==> src/rtl/lzc.sv <==
// Streaming leading-zero counter over WORD beats of WIDTH bits.
// Chained (mode=1) or per-beat-sum (mode=0) count, one result per group.
module lzc #(
  parameter int WIDTH = 8,
  parameter int WORD  = 4
) (
  input  logic                              clk,
  input  logic                              rst_n,
  input  logic [WIDTH-1:0]                  data,
  input  logic                              Ivalid,
  input  logic                              mode,
  output logic [$clog2(WIDTH*WORD):0]       zeros,
  output logic                              Ovalid
);

  localparam int ZW = $clog2(WIDTH*WORD) + 1;
  localparam int CW = (WORD > 1) ? $clog2(WORD) : 1;

  logic [CW-1:0] cnt;
  logic [ZW-1:0] acc;
  logic          found;
  logic          mode_q;

  logic [ZW-1:0] lzv;
  logic [ZW-1:0] add;
  logic [ZW-1:0] acc_nxt;
  logic          first;
  logic          last;
  logic          cur_mode;

  // Priority encoder: highest set bit wins, all-zero gives WIDTH.
  always_comb begin
    lzv = ZW'(WIDTH);
    for (int i = 0; i < WIDTH; i++) begin
      if (data[i]) lzv = ZW'(WIDTH - 1 - i);
    end
  end

  assign first    = (cnt == '0);
  assign last     = (cnt == CW'(WORD - 1));
  assign cur_mode = first ? mode : mode_q;
  assign add      = (cur_mode && found) ? '0 : lzv;
  assign acc_nxt  = acc + add;

  always_ff @(posedge clk or negedge rst_n) begin
    if (!rst_n) begin
      cnt    <= '0;
      acc    <= '0;
      found  <= 1'b0;
      mode_q <= 1'b0;
      zeros  <= '0;
      Ovalid <= 1'b0;
    end else begin
      Ovalid <= Ivalid && last;
      if (Ivalid) begin
        mode_q <= cur_mode;
        if (last) begin
          zeros <= acc_nxt;
          cnt   <= '0;
          acc   <= '0;
          found <= 1'b0;
        end else begin
          cnt <= cnt + 1'b1;
          acc <= acc_nxt;
          if (cur_mode && data != '0) found <= 1'b1;
        end
      end
    end
  end

endmodule

==> config.mk <==
export PLATFORM = ihp-sg13g2
export DESIGN_NAME = lzc
export DESIGN_NICKNAME = d
export VERILOG_FILES = /design/src/rtl/lzc.sv
export SDC_FILE = /design/constraint.sdc
export NUM_CORES = 1
export LEC_CHECK = 0
export BUFFER_PORTS_ARGS = -buffer_cell sg13g2_buf_2
export CAP_MARGIN = 20
export CORE_AREA = 18 18 81 84
export CTS_CLUSTER_DIAMETER = 200
export DETAILED_ROUTE_END_ITERATION = 6
export DIE_AREA = 0 0 99 102
export GPL_ROUTABILITY_DRIVEN = 0
export GPL_TIMING_DRIVEN = 1
export PLACE_DENSITY_LB_ADDON = 0.25
export SETUP_SLACK_MARGIN = 0.4
export SLEW_MARGIN = 10
export SYNTH_ARGS = -nofsm -noshare
export SYNTH_HDL_FRONTEND = slang
export SYNTH_SLANG_ARGS = --single-unit
==> constraint.sdc <==
create_clock -name clk -period 1.8 [get_ports clk]
set_clock_uncertainty 0.05 [all_clocks]
set_input_delay 0.36 -clock clk [delete_from_list [all_inputs] [get_ports clk]]
set_output_delay 0.36 -clock clk [all_outputs]
set_load 0.03 [all_outputs]
==> summary.txt, run 1 <==
Outcome = finished, final reports clean
1st-iter DRT viols = 82
Antenna violations before repair = 0
Vias in the first global route = 1,021
Relative slew slack = 87.34%
Post-synth top area share = 45.63%
Slew Viols, Final = 0
Flops & latches, synth = 17
Arr. time, crit path = 1530 ps
Final Hold Vio Count = 0
Post-route minimum period = 1508 ps
Wire length on Metal2 = 1931 um
IO buf count = 18
Max-fanout violation count = 0
# nets final = 180
Skew-Pair Late Insertion Delay = 190 ps
Hold depth = 2
Filler cells = 229
Cells on worst reg2reg path = 16
Total Die Area = 10,100 um^2
CTS tree = done
Well Taps = 0
Main synth FF type = dfrbpq_1
CTS max path bufs = 2
Fin crit share = 83.75%
Synth Cell Area = 1825 um^2
Metal3 wire length = 1475 um
Setup violations, final = 0
Fmax = 663.3 MHz
First-pass GRT wire length = 6055 um
# hold bufs at CTS = 0
Critical path launch point type = flop
I/O pins = 19
CTS buffer count = 5
Syn nets = 130
Routed wire length on Metal4 = 164 um
Synth area leaders = dfrbpq_1, o21ai_1, nand2_1
Initial core utilization = 45.52%
DP Cell Count = 138
Root Buffer = buf_2
Mean Syn Cell Area = 15.47 um^2
Max FO, Critical Path = 3
Cell area power density = 658.3 nW/um^2
VDD IR max = 2.244 mV
Row count = 17
Area grow syn2layout = 24.65%
Crit path capture type = flop
Via-to-Cell Ratio = 6.041
Post-synth top cells = dfrbpq_1, o21ai_1, nand2_1, inv_1, a21oi_1
LEAKAGE = 0.1176 uW
Setup tns final = 0 ps
CP required = 1830 ps
Dominant cell type by area after synthesis = dfrbpq_1
Post-synthesis sequential area ratio = 45.63%
Drt pass-1 iters = 4
Largest net degree at the start of global routing = 9
Crit path kind = flop to flop
Mapped Cells = 118
Final wirelength = 3572 um
Core Area = 4010 um^2
# diodes = 0
Clock sink count = 17
Vias = 1,021
CTS H-Tree Depth = 2
Warning count from the yosys run = 1
DR DRC count = 0
Synth unique cells = 23
Unrepaired setup endpoints after global routing = yes
Max Cap Viol = 0
Gr usage total = 5.434%
Share of cells above drive strength 1 = 21.89%
CTS clk-pin slew, worst paths = 60 ps
Remaining global-route overflow = 0
Final Non-Filler Cells = 169
Worst-Margin Slew = 317.4 ps
ANT nets after route = 0
Hold WC Path Type = flop to flop
Die Wd = 99 um
Die Ht = 102 um
DP Wirelength = 2558 um
Wire per inst = 21.14 um
==> cell families (layout without fill, tap and decap cells) <==
logic type / count (synthesis) / after routing / share of synthesized area [%]
multiplexers: 3 / 3 / 2.982
XOR/XNOR: 10 / 10 / 7.953
buffers and inverters: 12 / 63 / 3.877
flip-flops: 17 / 17 / 45.63
AO/OA/AOI/OAI: 31 / 31 / 16.60
AND/OR/NAND/NOR: 45 / 45 / 22.96
==> critical path, stage by stage (launching register included) <==
cell and delay, ps:
dfrbpq_2 200, nor2_2 80, buf_1 80, buf_1 60
buf_1 60, buf_1 60, buf_1 70, buf_1 70
buf_1 60, buf_1 60, buf_1 60, buf_1 70
buf_1 80, buf_1 70, buf_1 70, nand2_2 50
mux2_1 140
==> cells in the final DEF, fill, tap and decap left out, types with 6 or more instances in the layout <==
| cell | netlist | final |
|---|---|---|
| o21ai_1 | 17 | 17 |
| dfrbpq_1 | 17 | 15 |
| xnor2_1 | 7 | 7 |
| or3_1 | 7 | 7 |
| inv_1 | 10 | 13 |
| nor2_1 | 6 | 6 |
| a21oi_1 | 8 | 6 |
| buf_2 | 1 | 26 |
| nand2_1 | 14 | 12 |
| buf_1 | 1 | 24 |
==> flip-flops by register name, indices dropped and copies added, names as in the netlist <==
| signal | count |
|---|---|
| zeros | 6 |
| Ovalid | 1 |
| cnt | 2 |
| mode_q | 1 |
| acc | 6 |
| found | 1 |
==> per-layer routing <==
layer,up-vias,share of wire [%],GRT usage [%]
Metal1,526,-,-
Metal2,467,54,14.10
Metal3,28,41,7.990
Metal4,0,4.6,0.2821
Metal5,-,0,0
==> final cells by class <==
type | instances | area, um^2 | area share [%]
flip-flops and latches | 17 | 836.4 | 36.76
clock buffers | 5 | 45.36 | 1.994
inverters | 10 | 54.43 | 2.392
repair buffers | 45 | 364.7 | 16.03
clock inverters | 3 | 16.33 | 0.7177
multi-input cells | 89 | 958.0 | 42.11
==> per-stage QoR <==
| step | cell area, um^2 | util (%) | power [uW] | worst slack, ps | hold slack [ps] |
|---|---|---|---|---|---|
| after floorplan | 1825 | - | 1090 | 404.5 | 233.2 |
| after global placement | 2001 | 49.91 | 1213 | 203.2 | 219.9 |
| after detailed placement | 2001 | 49.91 | 1229 | 175.5 | 225.9 |
| after CTS | 2219 | 55.34 | 1472 | 352.8 | 242.2 |
| after global routing | 2275 | 56.74 | 1595 | 186.8 | 261.0 |
| final | 2275 | 56.74 | 1498 | 292.4 | 236.4 |
==> worst paths after layout <==
kind | startpoint | slack, ps | to
setup / recovery | cnt[0] | 290 | mode_q
min in group asynchronous | rst_n | 360 | zeros[0]
hold / removal | zeros[1] | 240 | zeros[1]
max in group asynchronous | rst_n | 1090 | acc[1]
hold reg to reg | zeros[1] | 240 | zeros[1]
setup reg to reg | cnt[0] | 290 | mode_q
==> where the power goes <==
part	internal (uW)	switching [uW]
Clock	60.2	87.9
Sequential	717	70.6
Combinational	253	310
==> what timing repair did <==
item / CTS / global route
hold endpoints to repair: 0 / 0
pin swaps: 5 / 8
setup buffers: 20 / 3
resized for setup: 4 / 6
gates cloned: 0 / 0
setup endpoints to repair: 10 / 11
Power figures use the tool's default switching activity.
==> run 2, diff against run 1 <==
--- a/config.mk
+++ b/config.mk
@@ -5,6 +5,7 @@
 export SDC_FILE = /design/constraint.sdc
 export NUM_CORES = 1
 export LEC_CHECK = 0
+export ABC_AREA = 1
 export BUFFER_PORTS_ARGS = -buffer_cell sg13g2_buf_2
 export CAP_MARGIN = 20
 export CORE_AREA = 18 18 81 84
==> constraint.sdc (replaced) <==
create_clock -name clk -period 1.3 [get_ports clk]
set_clock_uncertainty 0.05 [all_clocks]
set_input_delay 0.26 -clock clk [delete_from_list [all_inputs] [get_ports clk]]
set_output_delay 0.26 -clock clk [all_outputs]
set_load 0.03 [all_outputs]
==> run 2 against run 1 <==
  * The flow now finishes with violations (setup timing)
  * Global-route usage shrank 0.75 points
  * Routed wire length shrank 12%
  * Non-clock buffer count grew 7
  * First-iteration DRC count shrank 29%
  * Largest cell class is now flip-flops and latches
==> summary.txt, run 2 <==
Synth area leaders = dfrbpq_1, nand2_1, nand2_2
Switching part of the total = 28.46% (-2.8 points)
CTS max path bufs = 2 (unchanged)
Clock sink count = 17 (unchanged)
Via-to-Cell Ratio = 4.971 (-18%)
Total Die Area = 10,100 um^2 (unchanged)
CTS buffer count = 5 (unchanged)
Cell area power density = 850.1 nW/um^2 (+29%)
1st-iter DRT viols = 58 (-29%)
Final Hold Vio Count = 0 (unchanged)
LEAKAGE = 0.1209 uW (+2.9%)
Post-synth top cells = nand2_1, dfrbpq_1, inv_1, nand3_1, o21ai_1
Clock Power Share = 10.6% (+0.7 points)
Combinational Power Share = 35.5% (-2.0 points)
R2r setup slk = -80 ps (-380 ps)
Root Buffer = buf_2
CP required = 1320 ps (-510 ps)
Arr. time, crit path = 1400 ps (-130 ps)
Most common cell after layout, fill and taps aside = buf_1
Fin crit share = 106.4% (+23 points)
Max Cap Viol = 0 (unchanged)
First-pass GRT wire length = 4924 um (-19%)
ANT nets after route = 0 (unchanged)
Dominant cell type by area after synthesis = dfrbpq_1
Mapped Cells = 112 (-5.1%)
Warning count from the yosys run = 1 (unchanged)
CTS tree = done
CTS clk-pin slew, worst paths = 50 ps (about the same)
Die Ht = 102 um (unchanged)
Area of the multi-input gates = 811.0 um^2 (-15%)
Setup tns final = -292.1 ps (-292.1 ps)
Critical path launch point type = flop
# diodes = 0 (unchanged)
Count leader, synth = nand2_1
Synth unique cells = 18 (-22%)
Flops & latches, synth = 17 (unchanged)
Syn nets = 124 (-4.6%)
Sequential Power Share = 53.9% (+1.3 points)
Area grow syn2layout = 35.12%
Internal Pwr Total = 1392 uW (+35%)
Fin util = 57.10% (+0.36 points)
Cell Chain, Critical Path = nor2_2 -> nand2b_2 -> nand3_1 -> buf_4 -> nand3_1 -> xnor2_1 -> nand2_2 -> nand2_2 -> nand2_2 -> nand2_2 -> xnor2_1 -> o21ai_1
Die Wd = 99 um (unchanged)
Hold WC Path Type = input port to asynchronous set/reset pin
Top delay family on crit path = simple AND/OR/NAND/NOR gates
Worst-Margin Slew = 228.1 ps (-89.32 ps)
CTS H-Tree Depth = 2 (unchanged)
Register area = 836.4 um^2 (unchanged)
Max-fanout violation count = 0 (unchanged)
Antenna violations before repair = 0 (unchanged)
Skew-Pair Late Insertion Delay = 200 ps (about the same)
Critical R2R Launch = cnt[0]
Post-synth top area share = 49.14% (+3.5 points)
Final Power = 1947 uW (+30%)
Main synth FF type = dfrbpq_1
DP Wirelength = 2444 um (-4.5%)
Final wirelength = 3147 um (-12%)
Slew Viols, Final = 0 (unchanged)
Unrepaired setup endpoints after global routing = yes
Hold WS = 210.8 ps (-25.64 ps)
Filler cells = 225 (-1.7%)
Crit path launch = cnt[0]
Max FO, Critical Path = 5 (+2)
Vias in the first global route = 857 (-16%)
Post-synthesis sequential area ratio = 49.14% (+3.5 points)
Remaining global-route overflow = 0 (unchanged)
I/O pins = 19 (unchanged)
Initial core utilization = 42.26% (-3.3 points)
Fmax = 722.7 MHz (+8.9%)
Wire per inst = 18.40 um (-13%)
Outcome = complete, but fails checks
Synth Cell Area = 1695 um^2 (-7.2%)
Well Taps = 0 (unchanged)
R2R Path End = acc[4]
Crit-path most repeated cell = nand2_2
Largest net degree at the start of global routing = 9 (unchanged)
Net Switching = 554.1 uW (+18%)
Drt pass-1 iters = 4 (unchanged)
Largest registers = acc: 6 flops, zeros: 6 flops, cnt: 2 flops
Post-route minimum period = 1384 ps (-123.8 ps)
Worst path max stage delay = 210 ps (about the same)
# nets final = 182 (+1.1%)
Setup ws final = -83.74 ps (-376.2 ps)
Row count = 17 (unchanged)
Setup violations, final = 6 (+6)
Core Area = 4010 um^2 (unchanged)
Violated checks = setup timing
Crit path capture type = flop
VDD IR max = 6.834 mV (+200%)
Crit path kind = flop to flop
Commonest cells after routing, fill and taps aside = buf_1, buf_2, nand2_1
IO buf count = 18 (unchanged)
Mean Syn Cell Area = 15.13 um^2 (-2.2%)
Slowest stage cell, crit path = dfrbpq_2
Cells on worst reg2reg path = 12 (-4)
DR DRC count = 0 (unchanged)
Share of cells above drive strength 1 = 30.99% (+9.1 points)
Relative slew slack = 90.90% (+3.6 points)
Vias = 850 (-17%)
CP bufs+invs = 1 (-12)
Gr usage total = 4.683% (-0.75 points)
==> run 2: layout make-up <==
cell class | count | area share [%]
clock inverters | 3 | 0.7132
flip-flops and latches | 17 | 36.53
multi-input cells | 79 | 35.42
inverters | 15 | 3.724
clock buffers | 5 | 1.981
repair buffers | 52 | 21.63
==> run 2: cell families after synthesis <==
family	count (synthesis)	synth area share [%]
AOI/OAI and AO/OA	13	6.959
xor gates and xnor gates	8	6.852
buffers and inverters	16	5.353
DFF	17	49.14
muxes	4	4.283
and+or+nand+nor	54	27.41
==> run 2: worst max path at each step <==
stage                     endpoint  slack (ps)  cells past startpoint
final                       acc[4]         -80                     12
after global routing        acc[5]        -190                     17
after CTS                   acc[4]         -70                     14
after detailed placement    acc[4]        -170                     14
after global placement    zeros[5]        -120                     16
after floorplan           zeros[5]         -40                     15
==> run 2: metrics by stage <==
| step | instances | instance area, um^2 | worst slack (ps) |
|---|---|---|---|
| 6_report | 171 | 2290 | -83.74 |
| 5_1_grt | 171 | 2290 | -190.1 |
| 4_1_cts | 167 | 2224 | -67.04 |
| 3_5_place_dp | 154 | 2047 | -169.2 |
| 3_3_place_gp | 154 | 2047 | -124.9 |
| 2_1_floorplan | 112 | 1711 | -41.72 |
==> run 2: power groups by stage <==
stage | logic [uW] | registers, uW | clock network (uW)
floorplan | 328 | 1110 | 0
global placement | 604 | 1050 | 0
detailed placement | 616 | 1050 | 0
CTS | 678 | 1050 | 211
global route | 762 | 1060 | 233
finish | 692 | 1050 | 205
==> run 2: layer usage <==
layer | GRT usage, % | wire length, um | vias up
Metal5 | 0 | 0 | -
Metal4 | 0 | 47 | 0
Metal3 | 6.057 | 1177 | 8
Metal2 | 13.45 | 1922 | 359
Metal1 | - | - | 483
==> run 2: repair_timing <==
item / CTS / global route
setup buffers: 5 / 4
resized for setup: 11 / 6
hold buffers: 0 / 0
cloned: 0 / 0
setup endpoints to repair: 14 / 14
pin swaps: 3 / 11
==> run 3, diff against run 2 <==
--- a/config.mk
+++ b/config.mk
@@ -12,9 +12,9 @@
 export CTS_CLUSTER_DIAMETER = 200
 export DETAILED_ROUTE_END_ITERATION = 6
 export DIE_AREA = 0 0 99 102
-export GPL_ROUTABILITY_DRIVEN = 0
+export GPL_ROUTABILITY_DRIVEN = 1
 export GPL_TIMING_DRIVEN = 1
-export PLACE_DENSITY_LB_ADDON = 0.25
+export PLACE_DENSITY = 0.66
 export SETUP_SLACK_MARGIN = 0.4
 export SLEW_MARGIN = 10
 export SYNTH_ARGS = -nofsm -noshare
==> constraint.sdc (replaced) <==
create_clock -name clk -period 1.6 [get_ports clk]
set_clock_uncertainty 0.05 [all_clocks]
set_input_delay 0.32 -clock clk [delete_from_list [all_inputs] [get_ports clk]]
set_output_delay 0.32 -clock clk [all_outputs]
set_load 0.03 [all_outputs]
==> run 3 against run 2 <==
  * The flow now finishes without violations
  * Non-clock buffer count shrank 7
  * Power is 17% lower
  * Fmax fell by 5.9%
  * Setup slack improved by 210 ps
  * Combinational power fell by 14%
  * Sequential share of layout area up 2.6 points
  * Via count is 3.6% higher
  * Sequential cell count did not move
  * Register-to-register slack gained 210 ps
  * Critical path type unchanged
  * Highest routed layer unchanged
==> summary.txt, run 3 (synthesis gave the netlist of run 2 again) <==
Outcome = finished, final reports clean
Switching part of the total = 29.29% (+0.83 points)
Gr usage total = 4.610% (-0.073 points)
Clock sink count = 17 (unchanged)
R2r setup slk = 130 ps (+210 ps)
Combinational Power Share = 36.9% (+1.4 points)
Design area = 2136 um^2 (-6.7%)
Hold WC Path Type = flop to flop
Core Area = 4010 um^2 (unchanged)
Hold depth = 2
Vias in the first global route = 825 (-3.7%)
Vias = 881 (+3.6%)
Max FO, Critical Path = 4 (-1)
Routed wire length on Metal4 = 99 um (+110%)
Slew Viols, Final = 0 (unchanged)
Arr. time, crit path = 1500 ps (+100 ps)
Hold WS = 257.7 ps (+46.87 ps)
CTS H-Tree Depth = 2 (unchanged)
Commonest cells after routing, fill and taps aside = buf_1, buf_2, nand2_1
ANT nets after route = 0 (unchanged)
CTS buffer count = 5 (unchanged)
CTS max path bufs = 2 (unchanged)
Fmax = 680.0 MHz (-5.9%)
LEAKAGE = 0.1241 uW (+2.6%)
Placement Cell Area = 1887 um^2 (-7.8%)
R2R Path End = cnt[1]
Relative slew slack = 92.52% (+1.6 points)
Net Switching = 474.1 uW (-14%)
Post-route minimum period = 1471 ps (+86.95 ps)
Max-fanout violation count = 0 (unchanged)
DR DRC count = 0 (unchanged)
Clock Power Share = 10.4% (-0.2 points)
# diodes = 0 (unchanged)
Antenna violations before repair = 0 (unchanged)
Row count = 17 (unchanged)
Setup tns final = 0 ps (+292.1 ps)
Largest registers = acc: 6 flops, zeros: 6 flops, cnt: 2 flops
# nets final = 175 (-3.8%)
Worst path max stage delay = 210 ps (about the same)
VDD IR max = 4.970 mV (-27%)
# hold bufs at CTS = 0 (unchanged)
Metal3 wire length = 1277 um (+8.5%)
Worst-Margin Slew = 187.6 ps (-40.48 ps)
1st-iter DRT viols = 47 (-19%)
Crit-path most repeated cell = buf_1
Drt pass-1 iters = 4 (unchanged)
Filler cells = 248 (+10%)
DP Wirelength = 2338 um (-4.4%)
Critical path launch point type = flop
Fin crit share = 91.92% (-15 points)
Via-to-Cell Ratio = 5.372 (+8.1%)
Slowest stage cell, crit path = dfrbpq_2
Largest net degree at the start of global routing = 9 (unchanged)
Fin util = 53.26% (-3.8 points)
Crit path capture type = flop
Most common cell after layout, fill and taps aside = buf_1
Internal Pwr Total = 1144 uW (-18%)
Die Wd = 99 um (unchanged)
Highest Signal Layer = Metal4
Max Cap Viol = 0 (unchanged)
CTS tree = done
Crit path kind = flop to flop
Setup violations, final = 0 (-6)
Cells on worst reg2reg path = 16 (+4)
Total Die Area = 10,100 um^2 (unchanged)
Hold endpoint = zeros[5]
I/O pins = 19 (unchanged)
Well Taps = 0 (unchanged)
Share of cells above drive strength 1 = 26.22% (-4.8 points)
Final wirelength = 3210 um (+2.0%)
Final Hold Vio Count = 0 (unchanged)
Skew-Pair Late Insertion Delay = 190 ps (about the same)
Die Ht = 102 um (unchanged)
Cell Chain, Critical Path = nor2_2 -> buf_1 -> buf_1 -> buf_1 -> buf_1 -> buf_1 -> buf_1 -> buf_1 -> buf_1 -> buf_1 -> buf_1 -> buf_1 -> buf_1 -> buf_1 -> buf_1 -> o21ai_1
CP required = 1630 ps (+310 ps)
Placer congestion estimate = 0.4585
Wire length on Metal2 = 1833 um (-4.6%)
Worst hold start = zeros[5]
IO buf count = 18 (unchanged)
Area grow syn2layout = 26.02%
Remaining global-route overflow = 0 (unchanged)
CTS clk-pin slew, worst paths = 60 ps (about the same)
Final Power = 1619 uW (-17%)
Initial core utilization = 42.26% (unchanged)
Cell area power density = 757.9 nW/um^2 (-11%)
Sequential Power Share = 52.7% (-1.2 points)
Root Buffer = buf_2
Wire per inst = 19.57 um (+6.4%)
Unrepaired setup endpoints after global routing = yes
Critical R2R Launch = cnt[1]
First-pass GRT wire length = 4953 um (+0.59%)
## run 3: cell types whose count changed in the layout (fill, tap and decap cells not counted)
cell,previous run,this run
nand2_1,18,19
inv_1,16,17
nor2_1,2,6
nor2_2,6,2
nand2_2,11,10
nor2b_2,4,2
buf_16,2,0
inv_2,2,1
buf_1,30,25
nor2b_1,2,4
## run 3: worst max-delay path, delay by kind of cell, from the launching register on
kind	cells	cell delay (ps)
AND/OR/NAND/NOR	1	70
AO/OA/AOI/OAI	1	60
flip-flops	1	210
buffers and inverters	14	980
## run 3: power by group through the flow
stage / Combinational (uW) / Clock [uW] / Sequential (uW)
after floorplan: 265 / 0 / 902
final: 598 / 168 / 853
after CTS: 500 / 174 / 852
after global placement: 438 / 0 / 852
after detailed placement: 447 / 0 / 857
after global routing: 666 / 197 / 864
## run 3: metal layers
metal / GRT usage [%] / vias up
Metal1: - / 469
Metal3: 6.912 / 22
Metal5: 0 / -
Metal2: 12.04 / 390
Metal4: 0 / 0
## run 3: what timing repair did
action,CTS,global route
endpoints found under the setup margin,10,12
gates resized for setup,4,3
setup buffers,6,16
hold endpoints to repair,0,0
pin swaps,4,8
## run 3: metrics by stage
| stage | std cells | setup slack, ps |
|---|---|---|
| finish | 164 | 129.3 |
| global route | 164 | 24.15 |
| CTS | 148 | 166.7 |
| detailed placement | 134 | -34.52 |
| global placement | 134 | 19.46 |
| floorplan | 112 | 198.0 |
## run 3: how the worst max path moves through the flow
stage	from	to	slack, ps	depth (start not counted)
after floorplan	mode	zeros[5]	200	15
after global placement	mode	acc[4]	20	14
after detailed placement	mode	acc[4]	-30	14
after CTS	cnt[0]	acc[4]	170	14
after global routing	cnt[1]	cnt[1]	20	16
final	cnt[1]	cnt[1]	130	16
## run 3: area by class of cell
type | count | area, um^2 | share of cell area [%]
clock inverter | 3 | 16.33 | 0.7647
sequential | 17 | 836.4 | 39.17
inverter | 15 | 83.46 | 3.908
multi-input combinational | 79 | 785.6 | 36.79
clock buffer | 5 | 45.36 | 2.124
timing repair buffer | 45 | 368.3 | 17.25
